$ cat config.mk
export PLATFORM = ihp-sg13g2
export DESIGN_NAME = instruction_loader
export DESIGN_NICKNAME = d
export VERILOG_FILES = /design/src/rtl/instruction_loader_pkg.sv /design/src/rtl/instruction_loader_byte_assembler.sv /design/src/rtl/instruction_loader.sv
export SDC_FILE = /design/constraint.sdc
export NUM_CORES = 1
export LEC_CHECK = 0
export BUFFER_PORTS_ARGS = -buffer_cell sg13g2_buf_2
export CELL_PAD_IN_SITES_DETAIL_PLACEMENT = 2
export CELL_PAD_IN_SITES_GLOBAL_PLACEMENT = 2
export CORE_MARGIN = 18
export CORE_UTILIZATION = 37
export DETAILED_ROUTE_END_ITERATION = 12
export PLACE_DENSITY_LB_ADDON = 0.05
export SLEW_MARGIN = 20
export SYNTH_ARGS = -nofsm -noshare
export SYNTH_HDL_FRONTEND = slang
export SYNTH_SLANG_ARGS = --single-unit
$ cat constraint.sdc
create_clock -name clk -period 1.9 [get_ports clk]
set_input_delay 0.38 -clock clk [delete_from_list [all_inputs] [get_ports clk]]
set_output_delay 0.38 -clock clk [all_outputs]
set_load 0.02 [all_outputs]
$ cat src/rtl/instruction_loader_pkg.sv
// Shared types and constants for the instruction loader: loader states and
// stream framing sizes.
package instruction_loader_pkg;

    typedef enum logic [2:0] {
        IDLE    = 3'd0,
        HEADER  = 3'd1,
        PAYLOAD = 3'd2,
        DONE    = 3'd3,
        ERROR   = 3'd4
    } state_e;

    localparam int BYTES_PER_WORD = 4;
    localparam int HEADER_BYTES   = 4;

endpackage

$ cat src/rtl/instruction_loader_byte_assembler.sv
// Collects bytes into big-endian 32-bit words; word/word_valid are presented
// combinationally in the same cycle as the byte that completes the word.
module byte_assembler
    import instruction_loader_pkg::*;
(
    input  logic        clk,
    input  logic        rst_n,
    input  logic        clear,
    input  logic        byte_valid,
    input  logic [7:0]  byte_in,
    output logic [31:0] word,
    output logic        word_valid
);

    localparam logic [1:0] LAST_BYTE = 2'(BYTES_PER_WORD - 1);

    logic [1:0]  cnt_q, cnt_d;
    logic [31:0] shift_q, shift_d;

    // Next byte count and shift contents; clear wins over an incoming byte.
    always_comb begin
        cnt_d      = cnt_q;
        shift_d    = shift_q;
        word_valid = 1'b0;
        if (clear) begin
            cnt_d   = 2'd0;
            shift_d = 32'd0;
        end else if (byte_valid) begin
            cnt_d      = cnt_q + 2'd1;
            shift_d    = {shift_q[23:0], byte_in};
            word_valid = (cnt_q == LAST_BYTE);
        end else begin
            cnt_d   = cnt_q;
            shift_d = shift_q;
        end
    end

    assign word = shift_d;

    // Byte counter and shift register state.
    always_ff @(posedge clk or negedge rst_n) begin
        if (!rst_n) begin
            cnt_q   <= 2'd0;
            shift_q <= 32'd0;
        end else begin
            cnt_q   <= cnt_d;
            shift_q <= shift_d;
        end
    end

endmodule

$ cat src/rtl/instruction_loader.sv
// Loads a UART byte stream (big-endian word count, then that many big-endian
// words) into instruction memory from address 0 and reports busy/done/error.
module instruction_loader
    import instruction_loader_pkg::*;
#(
    parameter int MEM_SIZE   = 20000,
    parameter int ADDR_WIDTH = 16
) (
    input  logic                  clk,
    input  logic                  rst_n,
    input  logic                  start,
    input  logic                  rx_valid,
    input  logic [7:0]            rx_data,
    output logic                  write_enable,
    output logic [ADDR_WIDTH-1:0] address,
    output logic [31:0]           write_data,
    output logic                  busy,
    output logic                  done,
    output logic                  error
);

    localparam logic [31:0] MEM_LIMIT = 32'(MEM_SIZE);

    state_e                  state_q, state_d;
    logic [31:0]             count_q, count_d;
    logic [31:0]             k_q, k_d;
    logic                    we_q, we_d;
    logic [ADDR_WIDTH-1:0]   addr_q, addr_d;
    logic [31:0]             wdata_q, wdata_d;
    logic                    busy_q, busy_d;
    logic                    done_q, done_d;
    logic                    error_q, error_d;

    logic                    armable_s;
    logic                    start_accept_s;
    logic                    loading_s;
    logic                    byte_valid_s;
    logic                    word_valid_s;
    logic [31:0]             word_s;

    assign armable_s      = (state_q == IDLE) || (state_q == DONE) || (state_q == ERROR);
    assign start_accept_s = start && armable_s;
    assign loading_s      = (state_q == HEADER) || (state_q == PAYLOAD);
    assign byte_valid_s   = rx_valid && loading_s;

    byte_assembler u_asm (
        .clk        (clk),
        .rst_n      (rst_n),
        .clear      (start_accept_s),
        .byte_valid (byte_valid_s),
        .byte_in    (rx_data),
        .word       (word_s),
        .word_valid (word_valid_s)
    );

    // Next-state and next-output computation for the load sequence.
    always_comb begin
        state_d = state_q;
        count_d = count_q;
        k_d     = k_q;
        we_d    = 1'b0;
        addr_d  = addr_q;
        wdata_d = wdata_q;
        case (state_q)
            IDLE: begin
                if (start_accept_s) state_d = HEADER;
                else                state_d = IDLE;
            end
            HEADER: begin
                if (word_valid_s) begin
                    if (word_s == 32'd0) begin
                        state_d = DONE;
                    end else if (word_s > MEM_LIMIT) begin
                        state_d = ERROR;
                    end else begin
                        state_d = PAYLOAD;
                        count_d = word_s;
                        k_d     = 32'd0;
                    end
                end else begin
                    state_d = HEADER;
                end
            end
            PAYLOAD: begin
                // Leave one cycle after the last write so done trails it.
                if (k_q == count_q) begin
                    state_d = DONE;
                end else if (word_valid_s) begin
                    we_d    = 1'b1;
                    addr_d  = k_q[ADDR_WIDTH-1:0];
                    wdata_d = word_s;
                    k_d     = k_q + 32'd1;
                end else begin
                    state_d = PAYLOAD;
                end
            end
            DONE: begin
                if (start_accept_s) state_d = HEADER;
                else                state_d = IDLE;
            end
            ERROR: begin
                if (start_accept_s) state_d = HEADER;
                else                state_d = ERROR;
            end
            default: begin
                state_d = IDLE;
            end
        endcase
        busy_d  = (state_d == HEADER) || (state_d == PAYLOAD);
        done_d  = (state_d == DONE);
        error_d = (state_d == ERROR);
    end

    // State, counters and registered outputs.
    always_ff @(posedge clk or negedge rst_n) begin
        if (!rst_n) begin
            state_q <= IDLE;
            count_q <= 32'd0;
            k_q     <= 32'd0;
            we_q    <= 1'b0;
            addr_q  <= '0;
            wdata_q <= 32'd0;
            busy_q  <= 1'b0;
            done_q  <= 1'b0;
            error_q <= 1'b0;
        end else begin
            state_q <= state_d;
            count_q <= count_d;
            k_q     <= k_d;
            we_q    <= we_d;
            addr_q  <= addr_d;
            wdata_q <= wdata_d;
            busy_q  <= busy_d;
            done_q  <= done_d;
            error_q <= error_d;
        end
    end

    assign write_enable = we_q;
    assign address      = addr_q;
    assign write_data   = wdata_q;
    assign busy         = busy_q;
    assign done         = done_q;
    assign error        = error_q;

endmodule

==> impl_metrics.toml, run 1 <==
[grt]
grt_overflow = 0
antenna_found_initial = 0
grt_start_max_net_pins = 17
grt_pass1_wl_um = 48820
first_global_vias = 6609
grt_use_total_pct = 8.331

[timing]
final.min_clock_period_ns = 1.839
slew_headroom_pct = 89.47
tightest_slew_ns = 0.2641
finalSetupTns_ns = 0
finalClockSkew_ns = 0.01318
max_freq_ghz = 0.5437
hold_viol = 0
drv_fanout = 1
min_period_over_period_pct = 96.80
setup_viol = 0
drv_slew = 0

[final_layout]
area_growth_pct = 25.36
antenna_cells = 0
drive_above_1_share_pct = 18.13
layout.nets = 988

[floorplanning]
die_h_um = 226.4
coreArea_um2 = 35930
initial_core_util_pct = 37.35
ioPinCount = 64
dieArea_um2 = 51280
nWellTaps = 0
die_w_um = 226.4
num_rows = 50

[power_and_ir_drop]
power_density_nw_per_um2 = 697.4
power.leakage_nw = 1284
pwr-share-comb_pct = 21.3
p_sw_mw = 2.973
clock_power_share_pct = 31.0
finalPower_mw = 11.73
intPower_mw = 8.758
p_seq_share_pct = 47.7
ir_drop_v = 0.01516
swShare_pct = 25.34

[drt]
via_count = 6208
finalWirelength_um = 32030
wl_per_cell_um = 32.62
viasPerCell = 6.322
drt_first_iter_violations = 309
ant_nets = 0
drc = 0
dr.pass1.iters = 5

[worst_hold_path]
min_from = "count_q[30]$_DFFE_PN0P_"
whs_path_depth = 1
min_to = "count_q[30]$_DFFE_PN0P_"
worstHoldPathType = "flop to flop"

[synth]
synth.area.top_cells = "dfrbpq_1, mux2_1, a21oi_1"
ys_seq_area_share_pct = 55.49
ys_ff_latch = 152
synth.top_cells.by_count = "dfrbpq_1, a21oi_1, nand2_1"
synthDominantCellAreaShare_pct = 55.49
synth_cell_types = 32
avgSynthCellArea_um2 = 18.09
ys.flop_type = "dfrbpq_1"
synthCells = 742
netlist_area_um2 = 13420
syn-num-nets = 754
ys_warn_count = 1
yosysMostFrequentCell = "dfrbpq_1"
yosysTopAreaCell = "dfrbpq_1"

[cts]
cts_hold_buf = 0
cts_sinks = 152
htree_levels = 5
clk_latency_ns = 0.38
numCtsBuffers = 49
clk_pin_slew_worst_paths_ns = 0.03
cts_tree = "built"
clockBufferDepth = 3
clockRootBuffer = "buf_8"

[worst_setup_path]
rrSetupSlack_ns = 0.06
crit_fanout = 7
worst-r2r-cell-count = 11
critical_path_arrival_ns = 2.09
required_ns = 2.15
regToRegEndpoint = "k_q[24]$_DFFE_PN0P_"
setup.worst_path.class = "flop to flop"
cp-end-kind = "flop"
rr_startpoint = "u_asm.shift_q[3]$_DFF_PN0_"
startpoint_type = "flop"
critPathLaunch = "u_asm.shift_q[3]$_DFF_PN0_"

[place]
io_buffers = 63
hpwl_um = 24400
gp_congestion = 0.4612

[status]
status = "complete, but fails checks"
violations = "max-fanout violations"

[job]
maxCapViolCount = 0
[repair_timing]
| item | 4_1_cts | 5_1_grt |
|---|---|---|
| hold endpoints to repair | 0 | 0 |
| resized for setup | 8 | 22 |
| setup endpoints to repair | 44 | 74 |
| setup buffers | 9 | 17 |
| pin swaps | 4 | 16 |
| cloned | 0 | 0 |
[per-layer routing]
layer | track usage (%) | wire length [µm]
Metal5 | 0 | 0
Metal4 | 0 | 679
Metal3 | 12.16 | 13040
Metal2 | 22.28 | 18310
[worst max-delay path, stage by stage, from the launching register on]
cell	delay, ns
dfrbpq_1	0.18
buf_1	0.09
or4_1	0.25
o21ai_1	0.16
a21o_1	0.15
a221oi_1	0.09
buf_2	0.11
or4_1	0.20
buf_4	0.10
buf_8	0.09
a21oi_1	0.11
mux2_1	0.18
[flip-flops by register name, summed over array words and instances (netlist names)]
signal and count:
u_asm.shift_q 32, write_enable 1, state_q 2, write_data 32, done 1, k_q 32, error 1, count_q 32
busy 1, u_asm.cnt_q 2, address 16
[cell usage in the layout (no fill, tap or decap), types with 2 or more instances in the layout]
cell type and instances:
a21o_1 8, a21oi_1 94, a21oi_2 5, a221oi_1 4
a22oi_1 13, and2_1 24, and3_1 4, and4_1 2
buf_1 133, buf_16 16, buf_2 84, buf_4 8
buf_8 48, dfrbpq_1 150, dfrbpq_2 2, inv_1 48
mux2_1 64, nand2_1 84, nand2_2 3, nand2b_1 8
nand3_1 13, nand3b_1 5, nand4_1 26, nor2_1 24
nor2b_1 2, nor3_1 8, nor3_2 3, nor4_1 11
nor4_2 6, o21ai_1 29, or2_1 8, or4_1 6
xnor2_1 33, xor2_1 2
[power groups by stage]
stage / clock (mW) / sequential, mW / combinational (mW)
floorplan: 0 / 5.51 / 1.34
CTS: 3.68 / 5.61 / 2.32
global placement: 0 / 5.62 / 2.15
detailed placement: 0 / 5.63 / 2.23
global route: 3.85 / 5.66 / 2.78
finish: 3.64 / 5.59 / 2.50
[logic make-up (layout without fill, tap and decap cells)]
logic type,count (synthesis),after routing,share of synthesized area (%)
flops,152,152,55.49
xor+xnor,35,35,3.786
simple gates,241,241,16.10
buf+inv,97,337,5.070
compound gates,153,153,10.89
mux,64,64,8.654
[metrics by stage]
step | hold WS, ns | area (µm²) | cells | setup WS, ns | utilization (%)
after CTS | 0.2836 | 16530 | 966 | 0.002526 | 46.00
after floorplan | 0.2628 | 13420 | 742 | 0.08415 | -
final | 0.2811 | 16820 | 982 | 0.06075 | 46.83
after detailed placement | 0.2748 | 14880 | 900 | -0.2551 | 41.42
after global placement | 0.2721 | 14880 | 900 | -0.2234 | 41.42
after global routing | 0.2938 | 16820 | 982 | -0.008396 | 46.83
[final cells by class]
type	instances	area (µm²)
clock buffers	49	1504
clock inverters	8	43.55
fillers	2253	19100
inverters	40	217.7
multi-input cells	493	5411
flip-flops and latches	152	7450
repair buffers	240	2197
[worst max-delay path by stage]
stage / end
after floorplan: k_q[30]$_DFFE_PN0P_
after global placement: k_q[24]$_DFFE_PN0P_
after detailed placement: k_q[30]$_DFFE_PN0P_
after CTS: k_q[14]$_DFFE_PN0P_
after global routing: k_q[31]$_DFFE_PN0P_
final: k_q[24]$_DFFE_PN0P_
(Power assumes the default switching activity.)
==> run 2, diff against run 1 <==
Settings changed: REMOVE_ABC_BUFFERS from default to 1, SLEW_MARGIN 20 to 40.
==> impl_metrics.toml, run 2 (synthesis gave the netlist of run 1 again) <==
[power_and_ir_drop]
finalPower_mw = 11.54
power_density_nw_per_um2 = 705.5
ir_drop_v = 0.04061
power.leakage_nw = 1305

[grt]
grt_use_total_pct = 8.326
first_global_vias = 6653
grt_overflow = 0
grt_start_max_net_pins = 17
grt_pass1_wl_um = 48660
antenna_found_initial = 0

[cts]
clockRootBuffer = "buf_8"
clk_latency_ns = 0.37
clk_pin_slew_worst_paths_ns = 0.03
htree_levels = 5
clockBufferDepth = 3
cts_tree = "built"
numCtsBuffers = 49
cts_sinks = 152

[worst_setup_path]
crit_fanout = 7
required_ns = 2.15
rr_startpoint = "state_q[0]$_DFF_PN0_"
critical_path_arrival_ns = 2.03
cp-end-kind = "flop"
worst-r2r-cell-count = 12
setup.worst_path.class = "flop to flop"
regToRegEndpoint = "k_q[27]$_DFFE_PN0P_"
startpoint_type = "flop"
rrSetupSlack_ns = 0.13

[place]
io_buffers = 63
place_area_um2 = 14730
dp_slack_ns = -0.09872
hpwl_um = 24370
gp_congestion = 0.4582

[final_layout]
area_growth_pct = 21.93
fillerInstances = 2284
antenna_cells = 0
drive_above_1_share_pct = 17.39
mostFrequentLayoutCell = "dfrbpq_1"
stdcell_area_um2 = 16360
final_cell_mix = "dfrbpq_1, a21oi_1, buf_1"
layout.nets = 949

[floorplanning]
ioPinCount = 64
die_h_um = 226.4
num_rows = 50
die_w_um = 226.4
coreArea_um2 = 35930
nWellTaps = 0
dieArea_um2 = 51280
initial_core_util_pct = 37.35

[drt]
route.metal3.wl_um = 13280
dr.pass1.iters = 4
wl_per_cell_um = 33.65
finalWirelength_um = 31730
wl_metal2_um = 18330
ant_nets = 0
dr_wl_metal4_um = 117
drc = 0
viasPerCell = 6.410
via_count = 6045
drt_first_iter_violations = 314

[timing]
max_freq_ghz = 0.5634
drv_slew = 0
tightest_slew_ns = 0.3597
finalClockSkew_ns = 0.006610
fin_ws_ns = 0.1251
finalSetupTns_ns = 0
setup_viol = 0
hold_viol = 0
drv_fanout = 1
holdWs_ns = 0.2534
final.min_clock_period_ns = 1.775
slew_headroom_pct = 85.66
min_period_over_period_pct = 93.42

[worst_hold_path]
whs_path_depth = 3
min_from = "rx_data[0]"
min_to = "u_asm.shift_q[0]$_DFF_PN0_"
worstHoldPathType = "input port to flop"

[status]
violations = "max-fanout violations"
status = "complete, but fails checks"

[job]
maxCapViolCount = 0
-- run 2: changes by cell type in the layout (fill, tap and decap cells not counted), moves of 2 or more --
cell,change
a21oi_1,+4
a21oi_2,-4
buf_1,-38
buf_2,+5
buf_8,-6
nor3_1,+2
nor3_2,-2
nor4_1,+4
nor4_2,-4
-- run 2: worst max-delay path: stages, from the launching register on --
cell	delay [ns]
dfrbpq_1	0.19
buf_1	0.15
nand2b_1	0.09
a221oi_1	0.22
o21ai_1	0.10
a221oi_1	0.23
buf_1	0.13
nor3_1	0.04
buf_2	0.08
buf_4	0.10
buf_2	0.12
a21oi_1	0.10
mux2_1	0.12
-- run 2: worst max-delay path by stage --
stage                                    start  cells after the start  slack, ns                     end
after floorplan                error$_DFF_PN0_                      7      -1.39  count_q[0]$_DFFE_PN0P_
after global placement              rx_data[4]                     11      -0.05     k_q[24]$_DFFE_PN0P_
after detailed placement              rx_valid                     10       -0.1     k_q[23]$_DFFE_PN0P_
after CTS                  k_q[14]$_DFFE_PN0P_                      9       0.06     k_q[30]$_DFFE_PN0P_
after global routing        k_q[1]$_DFFE_PN0P_                      9      -0.01     k_q[22]$_DFFE_PN0P_
final                     state_q[0]$_DFF_PN0_                     12       0.13     k_q[27]$_DFFE_PN0P_
-- run 2: power by group --
group	internal, mW	switching, mW	total, mW
Sequential	5.21	0.450	5.66
Clock	2.51	1.13	3.64
Combinational	0.930	1.32	2.25
Total	8.64	2.90	11.5
-- run 2: layout make-up --
type / instances / area (µm²) / share of cell area, %
Inverter: 40 / 217.7 / 1.331
Timing Repair Buffer: 201 / 1825 / 11.16
Multi-Input combinational cell: 493 / 5323 / 32.53
Clock inverter: 8 / 43.55 / 0.2661
Sequential cell: 152 / 7448 / 45.52
Clock buffer: 49 / 1504 / 9.193
-- run 2: per-layer routing --
metal / global-route usage, % / part of all wire, % / vias to the layer above
Metal5: 0 / 0 / -
Metal4: 0 / 0.37 / 0
Metal3: 12.42 / 42 / 33
Metal2: 21.92 / 58 / 2922
Metal1: - / - / 3090
-- run 2: stage by stage --
stage / std cells / utilization [%]
global route: 943 / 45.55
CTS: 941 / 45.36
finish: 943 / 45.55
detailed placement: 883 / 40.99
floorplan: 685 / -
global placement: 883 / 40.99
-- run 2: what timing repair did --
action,in CTS,in global routing
setup buffers,1,3
hold buffers,0,0
endpoints found under the setup margin,23,47
gates resized for setup,0,9
pin swaps,1,9
==> run 3, diff against run 2 <==
Settings changed: CELL_PAD_IN_SITES_DETAIL_PLACEMENT 2 to 1, CELL_PAD_IN_SITES_GLOBAL_PLACEMENT 2 to 1, CORE_UTILIZATION 37 to 44.
==> impl_metrics.toml, run 3 (synthesis gave the netlist of run 1 again) <==
[cts]
cts_sinks = 152
clockBufferDepth = 3
cts_hold_buf = 0
clk_pin_slew_worst_paths_ns = 0.02
cts_tree = "built"
numCtsBuffers = 49
clockRootBuffer = "buf_8"
clk_latency_ns = 0.38
htree_levels = 5

[timing]
min_period_over_period_pct = 93.20
setup_viol = 0
hold_viol = 0
fin_ws_ns = 0.1292
tightest_slew_ns = 0.2793
finalClockSkew_ns = 0.02360
drv_fanout = 1
max_freq_ghz = 0.5647
drv_slew = 0
slew_headroom_pct = 88.86
final.min_clock_period_ns = 1.771
rsz0062_at_grt = "no"

[place]
io_buffers = 63
place_area_um2 = 14660
hpwl_um = 22110
dp_slack_ns = -0.1201
gp_congestion = 0.4845

[drt]
drc = 0
finalWirelength_um = 28590
dr.pass1.iters = 5
wl_per_cell_um = 30.51
drt_first_iter_violations = 372
ant_nets = 0
via_count = 6052
viasPerCell = 6.459

[final_layout]
layout.nets = 943
antenna_cells = 0
drive_above_1_share_pct = 17.29
final_cell_mix = "dfrbpq_1, a21oi_1, buf_1"
area_growth_pct = 21.70
stdcell_area_um2 = 16330
mostFrequentLayoutCell = "dfrbpq_1"

[worst_setup_path]
cp-end-kind = "flop"
crit_fanout = 4
rrSetupSlack_ns = 0.13
startpoint_type = "flop"
required_ns = 2.15
critical_path_arrival_ns = 2.02
setup.worst_path.class = "flop to flop"

[grt]
grt_pass1_wl_um = 44820
grt_overflow = 0
grt_use_metal3_pct = 13.51
grt_start_max_net_pins = 17
first_global_vias = 6542
busiest_layer = "Metal2"
use_metal2_pct = 22.07
antenna_found_initial = 0
grtUsagemetal4_pct = 0
grt_use_total_pct = 8.653

[floorplanning]
dieArea_um2 = 44370
initial_core_util_pct = 45.28
nWellTaps = 0
die_w_um = 210.6
coreArea_um2 = 29640
ioPinCount = 64
num_rows = 45
die_h_um = 210.6

[status]
status = "complete, but fails checks"
violations = "max-fanout violations"

[worst_hold_path]
worstHoldPathType = "input port to flop"

[power_and_ir_drop]
power.leakage_nw = 860.3
power_density_nw_per_um2 = 693.2
ir_drop_v = 0.007864

[job]
maxCapViolCount = 0
run 3: final timing paths:
| kind | start | endpoint | cells past startpoint |
|---|---|---|---|
| worst min-delay path | rx_data[1] | u_asm.shift_q[1]$_DFF_PN0_ | 3 |
| max in group asynchronous | rst_n | count_q[5]$_DFFE_PN0P_ | 4 |
| worst max-delay path | k_q[14]$_DFFE_PN0P_ | k_q[31]$_DFFE_PN0P_ | 8 |
| worst min register to register | count_q[18]$_DFFE_PN0P_ | count_q[18]$_DFFE_PN0P_ | 1 |
| worst max register to register | k_q[14]$_DFFE_PN0P_ | k_q[31]$_DFFE_PN0P_ | 8 |
| min in group asynchronous | rst_n | k_q[16]$_DFFE_PN0P_ | 1 |
run 3: cell type report:
class | instances | area, µm²
fill | 1862 | 13310
sequential | 152 | 7446
multi-input combinational | 493 | 5333
timing repair buffer | 195 | 1787
clock buffer | 49 | 1504
inverter | 40 | 217.7
clock inverter | 8 | 43.55
run 3: metal layers:
metal | share of wire [%] | wire, µm | vias up
Metal4 | 1.8 | 514 | 4
Metal1 | - | - | 3077
Metal2 | 55 | 15640 | 2887
Metal5 | 0.084 | 24 | -
Metal3 | 43 | 12410 | 84
run 3: per-stage QoR:
step | power [mW] | util (%) | std cells | hold slack, ns | TNS [ns]
3_5_place_dp | 7.675 | 49.47 | 872 | 0.2760 | -3.826
6_report | 11.32 | 55.10 | 937 | 0.2459 | 0
5_1_grt | 11.80 | 55.10 | 937 | 0.2321 | 0
4_1_cts | 11.31 | 54.72 | 930 | 0.2408 | 0
3_3_place_gp | 7.601 | 49.47 | 872 | 0.2724 | -1.692
2_1_floorplan | 6.764 | - | 685 | 0.2628 | -72.31
run 3: power by group:
part	internal (mW)	switching, mW
combinational	0.838	1.24
clock	2.51	1.11
sequential	5.20	0.423
run 3: worst max-delay path, stage by stage (launching register included):
cell and delay [ns]:
dfrbpq_1 0.23, nand4_1 0.29, nor4_2 0.23, nand4_1 0.21
nor2_1 0.10, buf_2 0.12, nand4_1 0.15, a21oi_1 0.15
mux2_1 0.19
run 3: repair_timing:
action	4_1_cts	5_1_grt
setup endpoints to repair	1	69
setup buffers	1	7
resized for setup	0	11
pin swaps	1	4
